**src/rtl/loader_pkg.sv**
```systemverilog
// loader_pkg: frame FSM and UART receiver state encodings plus the frame header byte.
package loader_pkg;
    localparam logic [7:0] LOADER_HEADER = 8'hA5;
    typedef enum logic [2:0] {IDLE, COUNT, DATA, CSUM, DONE} loader_state_t;
    typedef enum logic [1:0] {RX_IDLE, RX_START, RX_DATA, RX_STOP} rx_state_t;
endpackage

```
**src/rtl/prog_loader_uartrx.sv**
```systemverilog
// uartrx: 8N1 UART receiver with 2-flop synchronizer, mid-bit sampling and glitch rejection.
module uartrx
    import loader_pkg::*;
#(
    parameter int WIDTH        = 8,
    parameter int CLKS_PER_BIT = 1250
) (
    input  logic             clk,
    input  logic             rstn,
    input  logic             rx,
    output logic [WIDTH-1:0] rx_byte,
    output logic             rx_valid,
    output logic             rx_ferr
);
    localparam int CW = $clog2(CLKS_PER_BIT + 1);
    localparam int BW = $clog2(WIDTH);
    localparam logic [CW-1:0] HALF = CW'(CLKS_PER_BIT / 2);
    localparam logic [CW-1:0] FULL = CW'(CLKS_PER_BIT);

    rx_state_t     state;
    logic [1:0]    sync;
    logic [CW-1:0] cnt;
    logic [BW-1:0] bit_idx;
    logic          rx_s;

    assign rx_s = sync[1];

    always_ff @(posedge clk or negedge rstn) begin
        if (!rstn) begin
            sync     <= 2'b11;
            state    <= RX_IDLE;
            cnt      <= '0;
            bit_idx  <= '0;
            rx_byte  <= '0;
            rx_valid <= 1'b0;
            rx_ferr  <= 1'b0;
        end else begin
            sync     <= {sync[0], rx};
            rx_valid <= 1'b0;
            rx_ferr  <= 1'b0;
            cnt      <= cnt + 1'b1;
            case (state)
                RX_IDLE: if (!rx_s) begin
                    state <= RX_START;
                    cnt   <= CW'(1);
                end
                // a start bit that is high again at mid-bit was only a glitch
                RX_START: if (cnt == HALF) begin
                    state   <= rx_s ? RX_IDLE : RX_DATA;
                    cnt     <= CW'(1);
                    bit_idx <= '0;
                end
                RX_DATA: if (cnt == FULL) begin
                    rx_byte <= {rx_s, rx_byte[WIDTH-1:1]};
                    cnt     <= CW'(1);
                    bit_idx <= bit_idx + 1'b1;
                    if (bit_idx == BW'(WIDTH - 1)) state <= RX_STOP;
                end
                RX_STOP: if (cnt == FULL) begin
                    rx_valid <= rx_s;
                    rx_ferr  <= !rx_s;
                    state    <= RX_IDLE;
                end
                default: state <= RX_IDLE;
            endcase
        end
    end
endmodule

```
**src/rtl/prog_loader.sv**
```systemverilog
// prog_loader: UART program loader that fills CPU RAM and holds the CPU in reset until an image lands.
// Define PROG_LOADER_CHECKSUM_EN to require a trailing checksum byte before committing an image.
module prog_loader
    import loader_pkg::*;
#(
    parameter int WIDTH         = 8,
    parameter int ADDRESS_WIDTH = 4,
    parameter int CLKS_PER_BIT  = 1250
) (
    input  logic                     clk,
    input  logic                     rstn,
    input  logic                     rx,
    output logic                     wr_en,
    output logic [ADDRESS_WIDTH-1:0] wr_addr,
    output logic [WIDTH-1:0]         wr_data,
    output logic                     cpu_rstn,
    output logic                     busy,
    output logic                     done,
    output logic                     err
);
    localparam int DEPTH = 1 << ADDRESS_WIDTH;
    localparam int NW    = ADDRESS_WIDTH + 1;

    loader_state_t            state;
    logic [WIDTH-1:0]         rx_byte;
    logic                     rx_valid;
    logic                     rx_ferr;
    logic [NW-1:0]            left;
    logic [ADDRESS_WIDTH-1:0] addr;
`ifdef PROG_LOADER_CHECKSUM_EN
    logic [WIDTH-1:0]         sum;
`endif

    uartrx #(
        .WIDTH       (WIDTH),
        .CLKS_PER_BIT(CLKS_PER_BIT)
    ) u_rx (
        .clk     (clk),
        .rstn    (rstn),
        .rx      (rx),
        .rx_byte (rx_byte),
        .rx_valid(rx_valid),
        .rx_ferr (rx_ferr)
    );

    assign busy = (state == COUNT) || (state == DATA) || (state == CSUM);

    always_ff @(posedge clk or negedge rstn) begin
        if (!rstn) begin
            state    <= IDLE;
            left     <= '0;
            addr     <= '0;
            wr_en    <= 1'b0;
            wr_addr  <= '0;
            wr_data  <= '0;
            cpu_rstn <= 1'b0;
            done     <= 1'b0;
            err      <= 1'b0;
`ifdef PROG_LOADER_CHECKSUM_EN
            sum      <= '0;
`endif
        end else begin
            wr_en <= 1'b0;
            if (rx_ferr && busy) begin
                err   <= 1'b1;
                state <= IDLE;
            end else if (rx_valid) begin
                case (state)
                    IDLE, DONE: if (rx_byte == WIDTH'(LOADER_HEADER)) begin
                        state    <= COUNT;
                        err      <= 1'b0;
                        done     <= 1'b0;
                        cpu_rstn <= 1'b0;
                    end
                    // a count of zero stands for a full-depth image
                    COUNT: if (32'(rx_byte) > DEPTH) begin
                        err   <= 1'b1;
                        state <= IDLE;
                    end else begin
                        left  <= (rx_byte == '0) ? NW'(DEPTH) : NW'(rx_byte);
                        addr  <= '0;
                        state <= DATA;
`ifdef PROG_LOADER_CHECKSUM_EN
                        sum   <= '0;
`endif
                    end
                    DATA: begin
                        wr_en   <= 1'b1;
                        wr_addr <= addr;
                        wr_data <= rx_byte;
                        addr    <= addr + 1'b1;
                        left    <= left - 1'b1;
`ifdef PROG_LOADER_CHECKSUM_EN
                        sum     <= sum + rx_byte;
                        if (left == NW'(1)) state <= CSUM;
`else
                        if (left == NW'(1)) begin
                            state    <= DONE;
                            done     <= 1'b1;
                            cpu_rstn <= 1'b1;
                        end
`endif
                    end
`ifdef PROG_LOADER_CHECKSUM_EN
                    CSUM: if (rx_byte == sum) begin
                        state    <= DONE;
                        done     <= 1'b1;
                        cpu_rstn <= 1'b1;
                    end else begin
                        err   <= 1'b1;
                        state <= IDLE;
                    end
`endif
                    default: state <= IDLE;
                endcase
            end
        end
    end
endmodule

```
**config.mk**
```make
export PLATFORM = ihp-sg13g2
export DESIGN_NAME = prog_loader
export DESIGN_NICKNAME = d
export VERILOG_FILES = /design/src/rtl/loader_pkg.sv /design/src/rtl/prog_loader_uartrx.sv /design/src/rtl/prog_loader.sv
export SDC_FILE = /design/constraint.sdc
export NUM_CORES = 1
export LEC_CHECK = 0
export BUFFER_PORTS_ARGS = -buffer_cell sg13g2_buf_1
export CORE_MARGIN = 20
export CORE_UTILIZATION = 30
export DETAILED_ROUTE_END_ITERATION = 10
export GPL_TIMING_DRIVEN = 0
export PLACE_DENSITY = 0.54
export SYNTH_ARGS = -nofsm -noshare
export SYNTH_HDL_FRONTEND = slang
export SYNTH_SLANG_ARGS = --single-unit
```
**constraint.sdc**
```tcl
create_clock -name clk -period 1.1 [get_ports clk]
set_input_delay 0.275 -clock clk [delete_from_list [all_inputs] [get_ports clk]]
set_output_delay 0.275 -clock clk [all_outputs]
set_load 0.1 [all_outputs]
```
==> flow_summary.yaml, run 1 <==
run_status:
  status: "finished with violations"
  violations: "setup timing"
routing:
  wl_metal2_um: 4930
  vias: 2211
  firstDrtPassIters: 4
  viasPerCell: 6.16
  drt_wl_total_um: 8920
  routedWlPerCell_um: 24.8
  drtIter0Drc: 165
  ant_nets: 0
  dr_wl_metal4_um: 332
  route.metal3.wl_um: 3660
  drc_errors: 0
setup_path:
  r2r-start: "state[1]$_DFFE_PN0P_"
  rr_worst_depth: 8
  path_cells: "nor2_2 -> buf_1 -> nor2_1 -> a221oi_1 -> buf_4 -> o21ai_1 -> buf_2 -> o21ai_1"
  slowest_stage: "dfrbpq_2"
  crit_start: "state[1]$_DFFE_PN0P_"
  crit_type: "flop to flop"
  slowest_delay_ps: 210
  endpoint: "addr[0]$_DFFE_PN0P_"
  r2r_slack_ps: -120
  r2r_end: "addr[0]$_DFFE_PN0P_"
  path_common_cell: "o21ai_1"
  crit_family: "buffers and inverters"
  path_buf_inv: 3
  crit_fanout: 6
  endpoint_kind: "flop"
  worstPathArrival_ps: 1330
  cp_num_cells: 8
  crit_required_ps: 1210
  start_kind: "flop"
final_layout:
  nets: 363
  final_cell_area_um2: 5920
  drive_above_1_share_pct: 25.1
  areaGrowthSynthToFinish_pct: 24.3
  fillers: 938
  final_cells: 359
  diodes: 0
synth:
  synth-seq-area-share_pct: 56.6
  synth_comb_area_leader: "simple AND/OR/NAND/NOR gates"
  synthSimpleGateAreaFrac_pct: 20.3
  synth_fp_nets: 256
  ys_ff_latch: 55
  netlist.area_leader.share_pct: 56.6
  synth_area_leaders: "dfrbpq_1, mux2_1, nor2_1"
  syn_avg_cell_area_um2: 18.8
  synth_top_cell_by_area: "dfrbpq_1"
  netlist_area_um2: 4760
  synth_compound_area_share_pct: 6.74
  ys.flop_type: "dfrbpq_1"
  synthXorXnorAreaFrac_pct: 4.88
  ys.warnings.count: 1
  yosys-top-cells-count: "dfrbpq_1, nor2_1, mux2_1"
  ys_types: 32
  synth_mux_area_share_pct: 7.66
  yosys.cell_count.top_type: "dfrbpq_1"
  synth_cells: 253
grt:
  antenna_found_initial: 0
  grt_pass1_wl_um: 13400
  grt_pass1_vias: 2092
  grt-ovfl-total: 0
  grt_max_degree: 9
  track_usage_pct: 4.27
cts:
  clock_latency_ps: 240
  cts_tree: "done"
  numCtsBuffers: 9
  clk_path_buf_depth: 2
  clk_pin_slew_ps: 50
  cts_sinks: 55
  cts_root_buf: "buf_4"
  htree_levels: 3
pwr:
  ir_worst_vdd_v: 0.00785
  leakagePower_nw: 612
  powerDensity_nw_per_um2: 678
floorplan:
  core.rowCount: 32
  tap_cells: 0
  coreArea_um2: 15200
  initial_core_util_pct: 31.3
  ios: 20
  dieArea_um2: 27600
  die_w_um: 166
  fp.dieH_um: 166
sta:
  setup_viol: 16
  clock_skew_ps: 6.06
  drv_fanout: 0
  rsz0062_at_grt: "yes"
  slew_headroom_pct: 83.3
  max_slew.worst_pin.slew_ps: 418
  min_period_ps: 1220
  hold_viol_final: 0
  final_max_slew_viol_count: 0
  fin_crit_sh_pct: 111
  max_freq_mhz: 820
  setup_ws_ps: -120
placed_design:
  placed_cells: 287
  dp_hpwl_um: 5770
  io_buffers: 19
  post_dp_cell_area_um2: 5020
  place_congestion: 0.482
worst_hold_path:
  hp-start: "rx"
  hold_class: "primary input to flop"
job:
  drv_cap: 0
[cell type report]
class | count | area [um^2] | area share [%]
sequential | 55 | 2730 | 46.1
multi-input combinational | 173 | 1980 | 33.5
timing repair buffer | 99 | 896 | 15.1
clock buffer | 9 | 131 | 2.21
buffer | 6 | 87.1 | 1.47
inverter | 16 | 87.1 | 1.47
clock inverter | 1 | 5.44 | 0.0919
[sequential cells by signal (all words and copies together), names as in the netlist]
name and count:
addr 4, u_rx.state 2, state 3, u_rx.rx_valid 1, err 1, wr_addr 4
u_rx.rx_ferr 1, u_rx.cnt 11, left 5, done 1, u_rx.bit_idx 3, u_rx.sync 2
wr_en 1, wr_data 8, u_rx.rx_byte 8
[cells in the final DEF (no fill, tap or decap), types with 10 or more instances in the layout]
master	instances
and2_1	10
buf_1	69
buf_2	23
buf_4	15
dfrbpq_1	36
dfrbpq_2	19
inv_1	17
mux2_1	19
nand2_1	10
nand3_1	14
nor2_1	17
nor2_2	10
o21ai_1	17
[per-layer routing]
layer   global-route usage [%]  share of wire [%]
Metal3                    6.59                 41
Metal5                       0                  0
Metal2                    11.0                 55
Metal4                       0                3.7
[through the flow]
stage	TNS (ps)	hold WS [ps]	setup slack, ps	total power [mW]	utilization, %
after floorplan	-1940	184	-232	3.15	-
after CTS	-300	132	-37.6	4.00	37.4
after global routing	-2580	119	-186	4.16	38.9
final	-737	140	-120	4.01	38.9
after global placement	-46800	186	-808	3.23	32.3
after detailed placement	-9980	185	-469	3.24	33.0
[cell families after synthesis]
| kind of cell | after synthesis |
|---|---|
| xor+xnor | 16 |
| compound gates | 31 |
| mux | 20 |
| flops | 55 |
| buf+inv | 25 |
| simple gates | 106 |
[worst min-delay path by stage]
stage	end	slack [ps]	depth (start not counted)
2_1_floorplan	u_rx.sync[1]$_DFF_PN1_	180	0
3_3_place_gp	u_rx.sync[1]$_DFF_PN1_	190	0
3_5_place_dp	u_rx.sync[1]$_DFF_PN1_	190	0
4_1_cts	u_rx.sync[0]$_DFF_PN1_	130	2
5_1_grt	u_rx.sync[0]$_DFF_PN1_	120	2
6_report	u_rx.sync[0]$_DFF_PN1_	140	2
[what timing repair did]
item / CTS / global route
gates resized for setup: 44 / 33
setup buffers: 53 / 16
hold buffers: 0 / 0
pin swaps: 17 / 23
setup endpoints to repair: 48 / 57
[power by group]
part	internal [mW]	switching (mW)	total, mW
sequential	2.87	0.0955	2.96
combinational	0.158	0.169	0.327
clock	0.305	0.417	0.723
total	3.33	0.682	4.01
(Power assumes the default switching activity.)
==> run 2, diff against run 1 <==
- CORE_UTILIZATION: 30 -> 53
- PLACE_DENSITY: 0.54 -> 0.83
==> run 2 against run 1 <==
Sequential power hardly changed. Clock power is 1% lower. Final cell count is 4.5% lower. Fmax is 3.4% higher. Die area is 34% lower. Core utilization is 30 points higher. First-iteration DRC count is 19% lower. Sequential share of layout area is 0.37 points higher. Critical path type unchanged. The run still ends with setup timing unresolved. Count of clock-buffer cells in the layout stayed put. Combinational power is 8.3% lower. Wire length is 0.69% higher.
==> flow_summary.yaml, run 2 (synthesis results as in run 1) <==
pwr:
  p_int_mw: 3.32
  powerDensity_nw_per_um2: 677
  ir_worst_vdd_v: 0.00899
  p_clk_share_pct: 17.9
  net-switching-power_uw: 659
  p_seq_share_pct: 74.5
  leakagePower_nw: 216
  swShare_pct: 16.6
  p_comb_share_pct: 7.5
sta:
  hold_viol_final: 0
  setup_viol: 29
  rsz0062_at_grt: "yes"
  min_period_ps: 1180
  clock_skew_ps: 7.67
  setup_ws_ps: -79.9
  tns_ps: -899
  fin_crit_sh_pct: 107
  final_max_slew_viol_count: 0
  slew_headroom_pct: 83.2
  max_slew.worst_pin.slew_ps: 422
  max_freq_mhz: 848
  whs_ps: 142
  drv_fanout: 0
final_layout:
  nets: 347
  areaGrowthSynthToFinish_pct: 23.4
  largestRegisters: "u_rx.cnt (11), u_rx.rx_byte (8), wr_data (8)"
  fin_util_pct: 68.5
  drive_above_1_share_pct: 27.1
  final_cell_area_um2: 5880
  largest_register: "u_rx.cnt"
  most-common-layout-cells: "buf_1, dfrbpq_1, buf_2, dfrbpq_2, mux2_1"
  diodes: 0
  mostFrequentLayoutCell: "buf_1"
  largest_reg_flops: 11
routing:
  dr_wl_metal4_um: 555
  ant_nets: 0
  wl_metal2_um: 5170
  firstDrtPassIters: 4
  drc_errors: 0
  vias: 2179
  drtIter0Drc: 134
  route.metal3.wl_um: 3260
  drt_wl_total_um: 8980
  routedWlPerCell_um: 26.2
  viasPerCell: 6.35
setup_path:
  worstPathArrival_ps: 1270
  r2r_slack_ps: -80
  crit_fanout: 8
  crit_type: "flop to flop"
  start_kind: "flop"
  crit_start: "state[1]$_DFFE_PN0P_"
  crit_required_ps: 1190
  path_buf_inv: 3
  slowest_delay_ps: 210
  slowest_stage: "dfrbpq_2"
  crit_family: "buffers and inverters"
  endpoint_kind: "flop"
  path_cells: "buf_1 -> nor2b_2 -> and3_2 -> buf_2 -> buf_8 -> xnor2_1 -> a221oi_1"
  r2r-start: "state[1]$_DFFE_PN0P_"
floorplan:
  tap_cells: 0
  dieArea_um2: 18200
  core.rowCount: 24
  ios: 20
  coreArea_um2: 8580
  initial_core_util_pct: 55.5
  fp.dieH_um: 135
  die_w_um: 135
grt:
  antenna_found_initial: 0
  grt_busiest_layer: "Metal2"
  use_metal3_pct: 8.99
  use_metal2_pct: 18.1
  grt_pass1_vias: 2065
  grt-ovfl-total: 0
  grt_pass1_wl_um: 13000
  gr-usage-metal4_pct: 0.0264
  track_usage_pct: 6.49
  grt_max_degree: 9
run_status:
  status: "finished with violations"
  violations: "setup timing"
worst_hold_path:
  hold_class: "primary input to flop"
  hp-start: "rx"
placed_design:
  place_congestion: 0.463
  dp_hpwl_um: 5730
  dpl_worst_slack_ps: -441
  post_dp_cell_area_um2: 5020
  io_buffers: 19
cts:
  numCtsBuffers: 9
  cts_root_buf: "buf_4"
  clk_pin_slew_ps: 50
  cts_tree: "done"
  cts_hold_buf: 0
  clock_latency_ps: 240
  htree_levels: 3
  cts_sinks: 55
  clk_path_buf_depth: 2
job:
  drv_cap: 0
run 2: per-layer routing:
layer,vias to the layer above,share of wire (%)
Metal2,993,58
Metal1,1096,-
Metal5,-,0
Metal3,90,36
Metal4,0,6.2
run 2: path summary, 6_finish.rpt:
check,endpoint,depth (start not counted)
worst max-delay path,left[0]$_DFFE_PN0P_,7
min in group asynchronous,left[3]$_DFFE_PN0P_,2
max in group asynchronous,wr_addr[3]$_DFFE_PN0P_,4
worst max register to register,left[0]$_DFFE_PN0P_,7
worst min register to register,u_rx.sync[1]$_DFF_PN1_,0
worst min-delay path,u_rx.sync[0]$_DFF_PN1_,2
run 2: area by class of cell:
| class | count | area, um^2 |
|---|---|---|
| Sequential cell | 55 | 2730 |
| Inverter | 16 | 87.1 |
| Buffer | 6 | 87.1 |
| Clock inverter | 1 | 5.44 |
| Clock buffer | 9 | 131 |
| Multi-Input combinational cell | 173 | 1990 |
| Fill cell | 354 | 2700 |
| Timing Repair Buffer | 83 | 844 |
run 2: what timing repair did:
item | CTS | global route
setup buffers | 33 | 16
gates resized for setup | 39 | 40
pin swaps | 12 | 26
endpoints found under the setup margin | 42 | 50
run 2: power by group through the flow:
stage                     clock [mW]  combinational, mW  sequential (mW)
after floorplan                    0              0.185             2.96
after global placement             0              0.232             2.99
after detailed placement           0              0.250             2.99
after CTS                      0.729              0.288             2.95
after global routing           0.801              0.328             2.97
final                          0.713              0.300             2.96
run 2: stage by stage:
step           total power, mW  std cells
2_1_floorplan             3.15        253
3_3_place_gp              3.22        272
3_5_place_dp              3.24        287
4_1_cts                   3.97        328
5_1_grt                   4.10        343
6_report                  3.98        343
run 2: worst reg2reg max path, stage by stage, from the launching register on:
cell	delay [ps]
dfrbpq_2	210
buf_1	80
nor2b_2	120
and3_2	190
buf_2	130
buf_8	100
xnor2_1	60
a221oi_1	140
